[src/rtl/i2c_pkg.sv]
// Shared types and constants for the I2C register slave.
package i2c_pkg;

   localparam logic [6:0] DefSlaveAddr = 7'h14;

   typedef enum logic [3:0] {
      StIdle,
      StAddr,
      StAddrAck,
      StPtr,
      StPtrAck,
      StWr,
      StWrAck,
      StRd,
      StRdAck,
      StWaitStop
   } state_e;

   typedef enum logic [1:0] {
      EvNone,
      EvStart,
      EvStop
   } bus_ev_e;

endpackage

[src/rtl/i2c_line_filter.sv]
// Synchronises and glitch-filters SCL/SDA, then derives SCL edges and START/STOP events.
module i2c_line_filter
   import i2c_pkg::*;
#(
   parameter int unsigned FILT = 3
) (
   input  logic    clk,
   input  logic    rst_n,
   input  logic    scl_i,
   input  logic    sda_i,
   output logic    sda,
   output logic    scl_rise,
   output logic    scl_fall,
   output bus_ev_e ev
);

   logic [1:0] scl_sync, sda_sync;
   logic [2:0] scl_cnt, sda_cnt;
   logic       scl_f, sda_f, scl_p, sda_p;

   // A level is accepted only after FILT consecutive samples disagree with the current one.
   always_ff @(posedge clk or negedge rst_n) begin
      if (!rst_n) begin
         scl_sync <= 2'b11;
         sda_sync <= 2'b11;
         scl_cnt  <= '0;
         sda_cnt  <= '0;
         scl_f    <= 1'b1;
         sda_f    <= 1'b1;
         scl_p    <= 1'b1;
         sda_p    <= 1'b1;
      end else begin
         scl_sync <= {scl_sync[0], scl_i};
         sda_sync <= {sda_sync[0], sda_i};
         if (scl_sync[1] == scl_f) begin
            scl_cnt <= '0;
         end else if (scl_cnt == 3'(FILT - 1)) begin
            scl_f   <= scl_sync[1];
            scl_cnt <= '0;
         end else begin
            scl_cnt <= scl_cnt + 3'd1;
         end
         if (sda_sync[1] == sda_f) begin
            sda_cnt <= '0;
         end else if (sda_cnt == 3'(FILT - 1)) begin
            sda_f   <= sda_sync[1];
            sda_cnt <= '0;
         end else begin
            sda_cnt <= sda_cnt + 3'd1;
         end
         scl_p <= scl_f;
         sda_p <= sda_f;
      end
   end

   assign sda      = sda_f;
   assign scl_rise = scl_f & ~scl_p;
   assign scl_fall = ~scl_f & scl_p;

   always_comb begin
      ev = EvNone;
      if (scl_f && scl_p) begin
         if (sda_p && !sda_f) ev = EvStart;
         else if (!sda_p && sda_f) ev = EvStop;
      end
   end

endmodule

[src/rtl/i2c_reg_slave.sv]
// I2C slave exposing NREG byte registers with an auto-incrementing pointer.
module i2c_reg_slave
   import i2c_pkg::*;
#(
   parameter logic [6:0]  SLAVE_ADDR = DefSlaveAddr,
   parameter int unsigned NREG       = 8,
   parameter int unsigned FILT       = 3
) (
   input  logic                    clk,
   input  logic                    rst_n,
   input  logic                    scl_i,
   input  logic                    sda_i,
   output logic                    sda_oe,
   output logic                    wr_valid,
   output logic [$clog2(NREG)-1:0] wr_idx,
   output logic [7:0]              wr_data,
   output logic [8*NREG-1:0]       regs_o,
   output logic                    busy
);

   localparam int unsigned PW = $clog2(NREG);

   logic          sda, scl_rise, scl_fall;
   bus_ev_e       ev;
   state_e        state;
   logic [3:0]    cnt;
   logic [6:0]    sh;
   logic          rw, mack;
   logic [PW-1:0] ptr, ptr_nxt, ptr_mod;
   logic [7:0]    regs [NREG];
   logic [7:0]    rx_byte;

   i2c_line_filter #(
      .FILT(FILT)
   ) u_filter (
      .clk     (clk),
      .rst_n   (rst_n),
      .scl_i   (scl_i),
      .sda_i   (sda_i),
      .sda     (sda),
      .scl_rise(scl_rise),
      .scl_fall(scl_fall),
      .ev      (ev)
   );

   assign rx_byte = {sh, sda};
   assign ptr_nxt = (ptr == PW'(NREG - 1)) ? '0 : ptr + 1'b1;
   assign ptr_mod = PW'(32'(rx_byte) % NREG);

   for (genvar k = 0; k < NREG; k++) begin : g_regs
      assign regs_o[8*k +: 8] = regs[k];
   end

   // ACK states: first SCL fall drives ACK, second SCL fall releases and moves on.
   always_ff @(posedge clk or negedge rst_n) begin
      if (!rst_n) begin
         state    <= StIdle;
         sda_oe   <= 1'b0;
         wr_valid <= 1'b0;
         wr_idx   <= '0;
         wr_data  <= '0;
         busy     <= 1'b0;
         ptr      <= '0;
         cnt      <= '0;
         sh       <= '0;
         rw       <= 1'b0;
         mack     <= 1'b0;
         for (int k = 0; k < NREG; k++) regs[k] <= '0;
      end else begin
         wr_valid <= 1'b0;
         if (ev == EvStart) begin
            state  <= StAddr;
            cnt    <= '0;
            sda_oe <= 1'b0;
            mack   <= 1'b0;
         end else if (ev == EvStop) begin
            state  <= StIdle;
            cnt    <= '0;
            sda_oe <= 1'b0;
            busy   <= 1'b0;
            mack   <= 1'b0;
         end else begin
            case (state)
               StAddr, StPtr, StWr: begin
                  if (scl_rise) begin
                     sh  <= rx_byte[6:0];
                     cnt <= cnt + 4'd1;
                     if (cnt == 4'd7) begin
                        cnt <= '0;
                        if (state == StAddr) begin
                           if (rx_byte[7:1] == SLAVE_ADDR) begin
                              rw    <= rx_byte[0];
                              busy  <= 1'b1;
                              state <= StAddrAck;
                           end else begin
                              busy  <= 1'b0;
                              state <= StWaitStop;
                           end
                        end else if (state == StPtr) begin
                           ptr   <= ptr_mod;
                           state <= StPtrAck;
                        end else begin
                           regs[ptr] <= rx_byte;
                           wr_valid  <= 1'b1;
                           wr_idx    <= ptr;
                           wr_data   <= rx_byte;
                           ptr       <= ptr_nxt;
                           state     <= StWrAck;
                        end
                     end
                  end
               end
               StAddrAck, StPtrAck, StWrAck: begin
                  if (scl_fall) begin
                     cnt <= '0;
                     if (!sda_oe) begin
                        sda_oe <= 1'b1;
                     end else if (state == StAddrAck && rw) begin
                        sh     <= regs[ptr][6:0];
                        sda_oe <= ~regs[ptr][7];
                        state  <= StRd;
                     end else begin
                        sda_oe <= 1'b0;
                        state  <= (state == StAddrAck) ? StPtr : StWr;
                     end
                  end
               end
               StRd: begin
                  if (scl_rise) begin
                     cnt <= cnt + 4'd1;
                  end else if (scl_fall) begin
                     if (cnt == 4'd8) begin
                        sda_oe <= 1'b0;
                        cnt    <= '0;
                        state  <= StRdAck;
                     end else begin
                        sda_oe <= ~sh[6];
                        sh     <= {sh[5:0], 1'b0};
                     end
                  end
               end
               StRdAck: begin
                  if (scl_rise) begin
                     if (sda) begin
                        busy  <= 1'b0;
                        state <= StWaitStop;
                     end else begin
                        mack <= 1'b1;
                        ptr  <= ptr_nxt;
                     end
                  end else if (scl_fall && mack) begin
                     mack   <= 1'b0;
                     sh     <= regs[ptr][6:0];
                     sda_oe <= ~regs[ptr][7];
                     cnt    <= '0;
                     state  <= StRd;
                  end
               end
               default: ;
            endcase
         end
      end
   end

endmodule

[config.mk]
export PLATFORM = ihp-sg13g2
export DESIGN_NAME = i2c_reg_slave
export DESIGN_NICKNAME = d
export VERILOG_FILES = /design/src/rtl/i2c_pkg.sv /design/src/rtl/i2c_line_filter.sv /design/src/rtl/i2c_reg_slave.sv
export SDC_FILE = /design/constraint.sdc
export NUM_CORES = 1
export LEC_CHECK = 0
export ABC_CLOCK_PERIOD_IN_PS = 3800
export BUFFER_PORTS_ARGS = -buffer_cell sg13g2_buf_2
export CAP_MARGIN = 20
export CORE_ASPECT_RATIO = 1.2
export CORE_MARGIN = 25
export CORE_UTILIZATION = 50
export DETAILED_ROUTE_END_ITERATION = 6
export PLACE_DENSITY = 0.79
export SYNTH_ARGS = -nofsm -noshare
export SYNTH_HDL_FRONTEND = slang
export SYNTH_SLANG_ARGS = --single-unit
[constraint.sdc]
create_clock -name clk -period 3.8 [get_ports clk]
set_input_delay 0.19 -clock clk [delete_from_list [all_inputs] [get_ports clk]]
set_output_delay 0.19 -clock clk [all_outputs]
set_load 0.01 [all_outputs]
---- Word-level counts from Yosys, hierarchy flattened ----
Cells that the tools add are included.
storage, ports and cells
  bits in registers ....................... 112
  RAM bits ................................ 0
  memory bits (read-only) ................. 0
  logic and storage cells ................. 216
  latch bits .............................. 0
  memories ................................ 0
  output and inout port bits .............. 78
operators by class
  $mul .................................... 0
  order comparisons ....................... 2
  div/mod/pow operators ................... 0
  add/sub/neg operators ................... 4
  multiplexer cells ....................... 92
  bitwise gates (word level) .............. 13
  shifts and indexed selects .............. 0
  reductions and logical operators ........ 28
  eq/ne operators ......................... 50
operators by type and width
  cell                 count
  $mux 4               24
  $bwmux 64            1
  $mux 7               9
  $ne 4x4->1 const B   10
  $mux 3               13
  $pmux 4 s4           2
  $mux 1               30
  $pmux 7 s4           1
  $reduce_and 7->1     4
  $ne 2x2->1 const B   13
  $bmux 8 s3           1
  $demux 8 s3          1
  $mux 8               3
  $eq 4x3->1 const B   5
  $ne 5x5->1 const B   3
  $ne 3x3->1 const B   4
  $reduce_and 12->1    1
  $not 1->1            10
  $reduce_and 10->1    1
  $add 3x1->3 const B  3
  $eq 4x2->1 const B   2
  $eq 4x4->1 const B   2
  $mux 2               4
  $reduce_and 8->1     1
  other kinds (28)     41

---- Logic depth before layout (Yosys ltp) ----
Gate-level depths: netlist of run 1.
  depth in word-level cells ............... 11
  gate-level depth with buffers ........... 10
  mapped depth without buffers ............ 6

---- Modules after synthesis ----
Synthesis of run 1 repeated with hierarchy kept, for this count alone.
second synthesis, totals
  cell total of the unflattened synthesis .. 504
  area, all modules ....................... 10209.1 um^2
by module, submodules not included
  module           sequential area each (um^2)  area an instance (um^2)  cells an instance  instances
  i2c_reg_slave    4800.9                       9204.0                   460                1
  i2c_line_filter  685.8                        1005.2                   44                 1

---- Worst setup path after synthesis of run 1 ----
Ideal clock, no wire load.
  path type ............................... reg2reg
  start point ............................. register cnt[0]
  end point ............................... register regs (netlist bit regs_o[0])
  arrival ................................. 1.253 ns
  buffers on the path ..................... 4
  library setup time ...................... 0.122 ns
  stages on the path, launching flop included .. 10
  slack ................................... 2.425 ns
  clock period less this slack ............ 1.375 ns
  cell sequence ........................... dfrbpq_1 buf_8 nand3_1 or2_1 buf_4 or4_1 buf_4 nor4_2 buf_8 mux2_1
on the way
  cells in the longest elaborated chain, start to end .. 2
RTL lines
  element                            line                  source
  start: declaration                 i2c_reg_slave.sv:26   logic [3:0] cnt;
  start signal: assignment           i2c_reg_slave.sv:87   cnt <= cnt + 4'd1;
  start signal: assignment           i2c_reg_slave.sv:130  cnt <= cnt + 4'd1;
  $eq 4x3->1                         i2c_reg_slave.sv:88   if (cnt == 4'd7) begin
  $reduce_and 7->1 (no source line)  --
  end signal: indexed assignment     i2c_reg_slave.sv:103  regs[ptr] <= rx_byte;
  end: declaration                   i2c_reg_slave.sv:30   logic [7:0] regs [NREG];
Every way passes these cells.
A chain may end at the register's enable or synchronous reset.

---- Worst setup path after layout of run 1 ----
  start point ............................. register cnt[0]
  end point ............................... register regs (netlist bit regs_o[34])
Same word-level chain as after synthesis.

==> metrics.cfg, run 1 <==
[status]
status=finished with violations
violations=fanout limit

[logic_synthesis]
syn_inst=508
synth_top_area_cell=dfrbpq_1
netlist.area_leader.share_pct=53.0
ys_warn_count=1
ys_ff_latch=112
yosysUniqueCellTypes=34
syn-cell-area_um2=10400
postSynthAreaPerCell_um2=20.4
ys.flop_type=dfrbpq_1
synthTopCellsByArea=dfrbpq_1 (53%), mux2_1 (16%), mux4_1 (2.9%)
syn-num-nets=512
ys_seq_area_share_pct=53.0

[placement]
port_buffers=81
hpwl_um=16500
gp_congestion=0.516
placed_cell_area_um2=11000

[floorplan]
pin_count=82
design.core.area_um2=20200
fp.dieArea_um2=37700
die-width_um=181
initial_core_util_pct=51.2
row_count=41
die_h_um=208
taps=0

[sta]
setup_viol=0
max_freq_mhz=488
slew-limit-headroom_pct=71.3
hold-worst-slack_ns=0.126
clock-skew-final_ns=0.00821
drv_fanout=1
rsz0062_at_grt=false
tns_ns=0
slew_violations=0
worst_slew_pin_slew_ns=0.719
hold_viol_final=0
min_period_ns=2.05
post-route-period-util_pct=54.0

[cts]
clock_path_buffers=2
clkLatencyLatePin_ns=0.30
clk_pin_slew_worst_paths_ns=0.03
cts_root_buf=buf_8
cts_inserted_buffers=17
cts.sinks=112
cts_max_level=4
tritoncts=done

[finish]
fin_util_pct=58.2
num-nets-final=623
fillers=1008
multiInputGateArea_um2=4300
n_antenna_cell=0
final-seq-area_um2=5490
area_delta_synth_final_pct=13.7
final_common_cell=dfrbpq_1
drive_above_1_share_pct=17.8
layout_common_cells=dfrbpq_1 (112), mux2_1 (93), buf_2 (81)
final_area_um2=11800

[critical_path]
worstPathArrival_ns=2.23
cp_max_fo=8
cp_slowest_cell=nor4_1
path_cells=nand3_1 -> or2_1 -> or4_1 -> nor4_1 -> buf_1 -> mux2_1
max_stage_delay_ns=0.53
critPathCaptureType=register
required_ns=3.98
crit_type=register to register
cp-start-kind=register

[route]
drt_iter0_markers=385
dr.pass1.iters=5
antenna_left=0
routedWlPerCell_um=34.4
drt_wl_total_um=21200
wl_metal4_um=1170
drc_errors=0
vias=4324
viasPerCell=7.01
drt-metal2-wl_um=11400
wl_metal3_um=8600

[power_and_ir_drop]
ir_drop_uv=2680
p_leak_uw=0.611
p_per_area_nw_per_um2=309

[grt]
antenna_found_initial=0
grt_pass1_wl_um=32500
grt_max_degree=17
grt_use_total_pct=7.73
grt_pass1_vias=4330
grt-ovfl-total=0

[worst_hold_path]
worstHoldPathType=primary input to async pin

[flow_run]
maxCapViolations=0

==> registers in the layout, summed over array words and instances (netlist names) <==
name / cells
mack: 1
regs_o: 64
rw: 1
busy: 1
u_filter.sda_sync: 2
u_filter.scl_cnt: 3
u_filter.sda: 1
wr_valid: 1
sda_oe: 1
state: 4
wr_idx: 3
u_filter.sda_cnt: 3
u_filter.scl_sync: 2
cnt: 4
sh: 7
u_filter.scl_p: 1
u_filter.sda_p: 1
wr_data: 8
ptr: 3
u_filter.scl_f: 1
==> worst paths after layout <==
path / cells after the start / end / start / slack (ns)
worst max-delay path: 6 / regs_o[34]$_DFFE_PN0P_ / cnt[0]$_DFFE_PN0P_ / 1.75
worst min-delay path: 1 / regs_o[11]$_DFFE_PN0P_ / rst_n / 0.13
worst max register to register: 6 / regs_o[34]$_DFFE_PN0P_ / cnt[0]$_DFFE_PN0P_ / 1.75
worst min register to register: 0 / u_filter.sda_sync[1]$_DFF_PN1_ / u_filter.sda_sync[0]$_DFF_PN1_ / 0.19
max in group asynchronous: 5 / u_filter.scl_cnt[0]$_DFF_PN0_ / rst_n / 2.79
min in group clk: 0 / u_filter.sda_sync[1]$_DFF_PN1_ / u_filter.sda_sync[0]$_DFF_PN1_ / 0.19
==> metrics by stage <==
| step | cells | setup slack, ns | power, uW |
|---|---|---|---|
| after floorplan | 508 | 2.42 | 2530 |
| final | 617 | 1.75 | 3640 |
| after CTS | 617 | 1.73 | 3640 |
| after global placement | 598 | 1.83 | 2660 |
| after global routing | 617 | 1.60 | 3780 |
| after detailed placement | 598 | 1.78 | 2690 |
==> worst max-delay path: cells and delay by family, from the launching register on <==
family	cells	cell delay (ns)
simple gates	4	1.17
buf+inv	1	0.30
flops	1	0.25
mux	1	0.20
==> kinds of logic after synthesis <==
| logic type | after synthesis | synth area share (%) |
|---|---|---|
| flip-flops | 112 | 53.0 |
| XOR/XNOR | 6 | 0.841 |
| buffers and inverters | 60 | 5.54 |
| multiplexers | 101 | 19.2 |
| AO/OA/AOI/OAI | 84 | 8.40 |
| AND/OR/NAND/NOR | 145 | 13.0 |
==> cell usage after synthesis (5+ instances only) <==
master	count
nand2b_1	11
mux4_1	8
a221oi_1	11
buf_8	6
buf_4	5
nor4_1	5
mux2_1	93
nor4_2	5
a21o_1	7
nand3_1	11
nor2b_1	7
buf_2	17
inv_1	15
o21ai_1	32
a21oi_1	21
and2_1	9
nor2_1	34
nor3_1	16
a22oi_1	13
buf_1	17
nand2_1	25
dfrbpq_1	112
==> metal layers <==
metal | vias up | part of all wire, % | global-route usage [%]
Metal5 | - | 0.36 | 0
Metal4 | 11 | 5.5 | 0.289
Metal3 | 186 | 41 | 11.0
Metal2 | 2000 | 54 | 20.9
Metal1 | 2127 | - | -
==> what timing repair did <==
item / in CTS / in global routing
setup endpoints to repair: 0 / 0
resized for setup: 0 / 0
hold buffers: 2 / 0
endpoints found under the hold margin: 2 / 0
setup buffers: 0 / 0
==> power breakdown <==
part           switching (uW)  internal [uW]  total (uW)
Sequential                106           1770        1880
Clock                     319            630         950
Combinational             466            347         813
==> area by class of cell <==
class                           instances  area share, %
Sequential cell                       112           46.6
Multi-Input combinational cell        336           36.5
Inverter                               15          0.693
Clock buffer                           17           6.36
Timing Repair Buffer                  137           9.85
Note: power is estimated with default switching activity, not from simulation.
==> run 2, diff against run 1 <==
--- a/config.mk
+++ b/config.mk
@@ -5,7 +5,7 @@
 export SDC_FILE = /design/constraint.sdc
 export NUM_CORES = 1
 export LEC_CHECK = 0
-export ABC_CLOCK_PERIOD_IN_PS = 3800
+export ABC_CLOCK_PERIOD_IN_PS = 2100
 export BUFFER_PORTS_ARGS = -buffer_cell sg13g2_buf_2
 export CAP_MARGIN = 20
 export CORE_ASPECT_RATIO = 1.2
==> constraint.sdc (replaced) <==
create_clock -name clk -period 2.1 [get_ports clk]
set_input_delay 0.105 -clock clk [delete_from_list [all_inputs] [get_ports clk]]
set_output_delay 0.105 -clock clk [all_outputs]
set_load 0.01 [all_outputs]
==> run 2 against run 1 <==
Net effect:
- the flow still finishes with violations (fanout limit)
- maximum frequency increased by 10%
- final cell count is 2.3% higher
- first-iteration DRC count rose by 7.3%
- highest routed layer unchanged
==> metrics.cfg, run 2 (synthesized netlist as in run 1, its figures left out) <==
[status]
status=finished with violations
violations=fanout limit

[placement]
gp_congestion=0.517
place_ws_ns=0.297
port_buffers=81
hpwl_um=17200

[sta]
setup_slack_ns=0.244
slew_violations=0
drv_fanout=1
max_freq_mhz=539
slew-limit-headroom_pct=79.7
tns_ns=0
clock-skew-final_ns=0.00295
rsz0062_at_grt=false
post-route-period-util_pct=88.4
worst_slew_pin_slew_ns=0.509
setup_viol=0
hold-worst-slack_ns=0.0294
hold_viol_final=0
min_period_ns=1.86

[cts]
cts_root_buf=buf_8
cts.sinks=112
postCtsSetupBuffers=0
tritoncts=done
cts_max_level=4
cts_hold_buf=2
cts_inserted_buffers=17
clkLatencyLatePin_ns=0.29
cts_resized=0
clock_path_buffers=2
clk_pin_slew_worst_paths_ns=0.03

[floorplan]
initial_core_util_pct=51.2
taps=0
pin_count=82
die-width_um=181
die_h_um=208
row_count=41
design.core.area_um2=20200
fp.dieArea_um2=37700

[critical_path]
critPathCaptureType=register
required_ns=2.27
worstReg2RegStart=state[1]$_DFFE_PN0P_
cp-start-kind=register
timing.rr.end=sh[3]$_DFFE_PN0P_
crit_type=register to register
cp_max_fo=7
worst_r2r_path_depth=7
rrSetupSlack_ns=0.24
worstPathArrival_ns=2.03

[route]
drt_iter0_markers=413
drt-metal2-wl_um=12100
vias=4418
routedWlPerCell_um=34.9
topRoutingLayerUsed=Metal5
wl_metal4_um=1140
drt_wl_total_um=22000
antenna_left=0
viasPerCell=7.00
dr.pass1.iters=6
drc_errors=0
wl_metal3_um=8770

[grt]
grt_use_total_pct=7.96
antenna_found_initial=0
grt_pass1_vias=4433
grt-ovfl-total=0
grt_max_degree=17
grt_pass1_wl_um=33500

[worst_hold_path]
worstHoldPathType=primary input to async pin

[finish]
num-nets-final=637
area_delta_synth_final_pct=14.8
drive_above_1_share_pct=18.5
n_antenna_cell=0
fin_util_pct=58.8
final_common_cell=dfrbpq_1
largest_reg_flops=64
layout_common_cells=dfrbpq_1 (112), mux2_1 (93), buf_2 (88)

[power_and_ir_drop]
p_per_area_nw_per_um2=558
p_leak_uw=0.607
ir_drop_uv=7570

[flow_run]
maxCapViolations=0

[run 2: changes by cell type in the layout (fill, tap and decap cells not counted)]
cell / before / now
buf_2: 81 / 88
buf_1: 54 / 61
[run 2: through the flow]
step | area [um^2] | power [uW] | instances
global route | 11900 | 6880 | 631
finish | 11900 | 6640 | 631
CTS | 11900 | 6630 | 631
global placement | 11100 | 4830 | 612
floorplan | 10400 | 4570 | 508
detailed placement | 11100 | 4900 | 612
[run 2: metal layers]
layer	track usage [%]	vias up
Metal1	-	2163
Metal2	22.0	2059
Metal3	11.1	194
Metal4	0.193	2
Metal5	0	-
[run 2: worst max-delay path by stage]
stage / from / cells after the start / endpoint
global route: state[1]$_DFFE_PN0P_ / 7 / sh[3]$_DFFE_PN0P_
floorplan: cnt[0]$_DFFE_PN0P_ / 9 / regs_o[0]$_DFFE_PN0P_
CTS: state[1]$_DFFE_PN0P_ / 7 / sh[3]$_DFFE_PN0P_
finish: state[1]$_DFFE_PN0P_ / 7 / sh[3]$_DFFE_PN0P_
global placement: state[1]$_DFFE_PN0P_ / 7 / sh[5]$_DFFE_PN0P_
detailed placement: state[1]$_DFFE_PN0P_ / 7 / sh[0]$_DFFE_PN0P_
[run 2: power by group]
part           internal, uW  switching [uW]
Combinational           635             866
Clock                  1140             582
Sequential             3200             213
[run 2: worst max-delay path, cell delays in order, from the launching register on]
cell      delay (ns)
dfrbpq_1        0.20
buf_1           0.15
nor2b_2         0.16
a21oi_1         0.07
o21ai_1         0.16
nand3b_1        0.26
nor4_2          0.46
mux2_1          0.26
[run 2: cell type report]
class	count	area, um^2
Clock buffer	17	749
Fill cell	991	8350
Timing Repair Buffer	151	1270
Inverter	15	81.6
Sequential cell	112	5490
Multi-Input combinational cell	336	4300
==> run 3, diff against run 2 <==
--- a/config.mk
+++ b/config.mk
@@ -6,13 +6,13 @@
 export NUM_CORES = 1
 export LEC_CHECK = 0
 export ABC_CLOCK_PERIOD_IN_PS = 2100
-export BUFFER_PORTS_ARGS = -buffer_cell sg13g2_buf_2
 export CAP_MARGIN = 20
 export CORE_ASPECT_RATIO = 1.2
 export CORE_MARGIN = 25
 export CORE_UTILIZATION = 50
 export DETAILED_ROUTE_END_ITERATION = 6
-export PLACE_DENSITY = 0.79
+export DONT_BUFFER_PORTS = 1
+export PLACE_DENSITY = 0.75
 export SYNTH_ARGS = -nofsm -noshare
 export SYNTH_HDL_FRONTEND = slang
 export SYNTH_SLANG_ARGS = --single-unit
==> run 3 against run 2 <==
Net effect:
- the run ends with hold timing, fanout limit unresolved
- maximum frequency down 4.0%
- global-route usage fell by 0.30 points
- final area fell by 6.5%
- first-iteration DRC count is 0.73% higher
- via count down 5.5%
- critical path depth stayed put
- sequential cell count unchanged
- combinational power fell by 3%
- largest power group unchanged
- highest routed layer unchanged
==> metrics.cfg, run 3 (synthesized netlist as in run 1, its figures left out) <==
[status]
status=finished with violations
violations=hold timing, fanout limit

[placement]
place_ws_ns=0.246
hpwl_um=15900
port_buffers=0
dp.cells=516
gp_congestion=0.533

[critical_path]
cp_slowest_cell=nor4_2
cp_max_fo=8
critPathCaptureType=register
worst_r2r_path_depth=7
worstReg2RegStart=state[0]$_DFFE_PN0P_
required_ns=2.27
timing.rr.end=sh[1]$_DFFE_PN0P_
crit_end=sh[1]$_DFFE_PN0P_
startpoint=state[0]$_DFFE_PN0P_
cp-start-kind=register
max_stage_delay_ns=0.55
rrSetupSlack_ns=0.17
crit_type=register to register
path_cells=buf_1 -> nand2b_1 -> a21oi_1 -> o21ai_1 -> nand3b_1 -> nor4_2 -> mux2_1
worstPathArrival_ns=2.11

[cts]
clkLatencyLatePin_ns=0.30
cts.sinks=112
cts_resized=0
cts_max_level=4
cts_root_buf=buf_8
postCtsSetupBuffers=0
cts_inserted_buffers=17
clk_pin_slew_worst_paths_ns=0.03
clock_path_buffers=2
tritoncts=done

[sta]
rsz0062_at_grt=false
tns_ns=0
slew-limit-headroom_pct=77.4
slew_violations=0
max_freq_mhz=517
hold-worst-slack_ns=-0.0544
hold_viol_final=77
clock-skew-final_ns=0.00524
worst_slew_pin_slew_ns=0.567
post-route-period-util_pct=92.1
min_period_ns=1.93
setup_slack_ns=0.165
drv_fanout=2
setup_viol=0

[route]
routedWlPerCell_um=39.9
drt_wl_total_um=21500
viasPerCell=7.76
antenna_left=0
dr.pass1.iters=5
drc_errors=0
vias=4177
drt_iter0_markers=416

[grt]
grtUsagemetal2_pct=20.6
grt.metal3_usage_pct=10.7
grt-ovfl-total=0
antenna_found_initial=0
gr-max-usage-layer=Metal2
grt_use_total_pct=7.66
use_metal4_pct=0.566
grt_pass1_vias=4047
grt_pass1_wl_um=31900
grt_max_degree=113

[power_and_ir_drop]
ir_drop_uv=5220
p_leak_uw=0.647
p_per_area_nw_per_um2=594

[floorplan]
fp.dieArea_um2=37700
die_h_um=208
row_count=41
pin_count=82
taps=0
design.core.area_um2=20200
initial_core_util_pct=51.2
die-width_um=181

[flow_run]
maxCapViolations=0

[finish]
final_common_cell=dfrbpq_1
largest_reg_flops=64
drive_above_1_share_pct=6.32
num-nets-final=544
layout_common_cells=dfrbpq_1 (112), mux2_1 (93), buf_1 (48)
area_delta_synth_final_pct=7.36
fin_cells=538
n_antenna_cell=0

[worst_hold_path]
worstHoldPathType=primary input to async pin

run 3: cell count changes in the layout (fill, tap and decap cells not counted):
cell | previous run | this run
buf_2 | 88 | 3
buf_8 | 1 | 3
buf_1 | 61 | 48
dlygate4sd3_1 | 2 | 5
run 3: layout make-up:
class                   count  area, um^2
flip-flops and latches    112        5490
clock buffers              17         749
fillers                  1009        9120
repair buffers             58         504
multi-input cells         336        4300
inverters                  15        81.6
run 3: timing repair:
item	CTS	global route
endpoints found under the hold margin	2	18
endpoints found under the setup margin	0	0
hold buffers	2	3
run 3: worst min-delay path by stage:
stage	from	end	slack, ns	cells past startpoint
detailed placement	sda_i	u_filter.sda_sync[0]$_DFF_PN1_	0.16	1
global placement	scl_i	u_filter.scl_sync[0]$_DFF_PN1_	0.16	1
floorplan	scl_i	u_filter.scl_sync[0]$_DFF_PN1_	0.16	1
global route	rst_n	regs_o[9]$_DFFE_PN0P_	0.007	0
finish	rst_n	regs_o[28]$_DFFE_PN0P_	-0.05	0
CTS	rst_n	wr_idx[1]$_DFFE_PN0P_	0.01	0
run 3: through the flow:
stage          area (um^2)  power (uW)  utilization (%)
6_report             11100        6610             54.9
5_1_grt              11100        6860             54.9
4_1_cts              11100        6590             54.7
3_5_place_dp         10300        4870             50.8
3_3_place_gp         10300        4810             50.8
2_1_floorplan        10400        4570                -
run 3: critical path: cells and delay by family (launching register included):
kind | cells | cell delay [ns]
compound gates | 2 | 0.28
buf+inv | 1 | 0.12
flops | 1 | 0.25
mux | 1 | 0.27
simple gates | 3 | 0.90
run 3: power by group:
| group | switching [uW] | internal [uW] |
|---|---|---|
| Combinational | 823 | 636 |
| Clock | 582 | 1140 |
| Sequential | 222 | 3200 |
| Total | 1630 | 4980 |
run 3: routing by layer:
layer,wire [um],up-vias
Metal1,-,1969
Metal2,11600,2015
Metal3,8700,185
Metal4,1160,8
Metal5,43,-
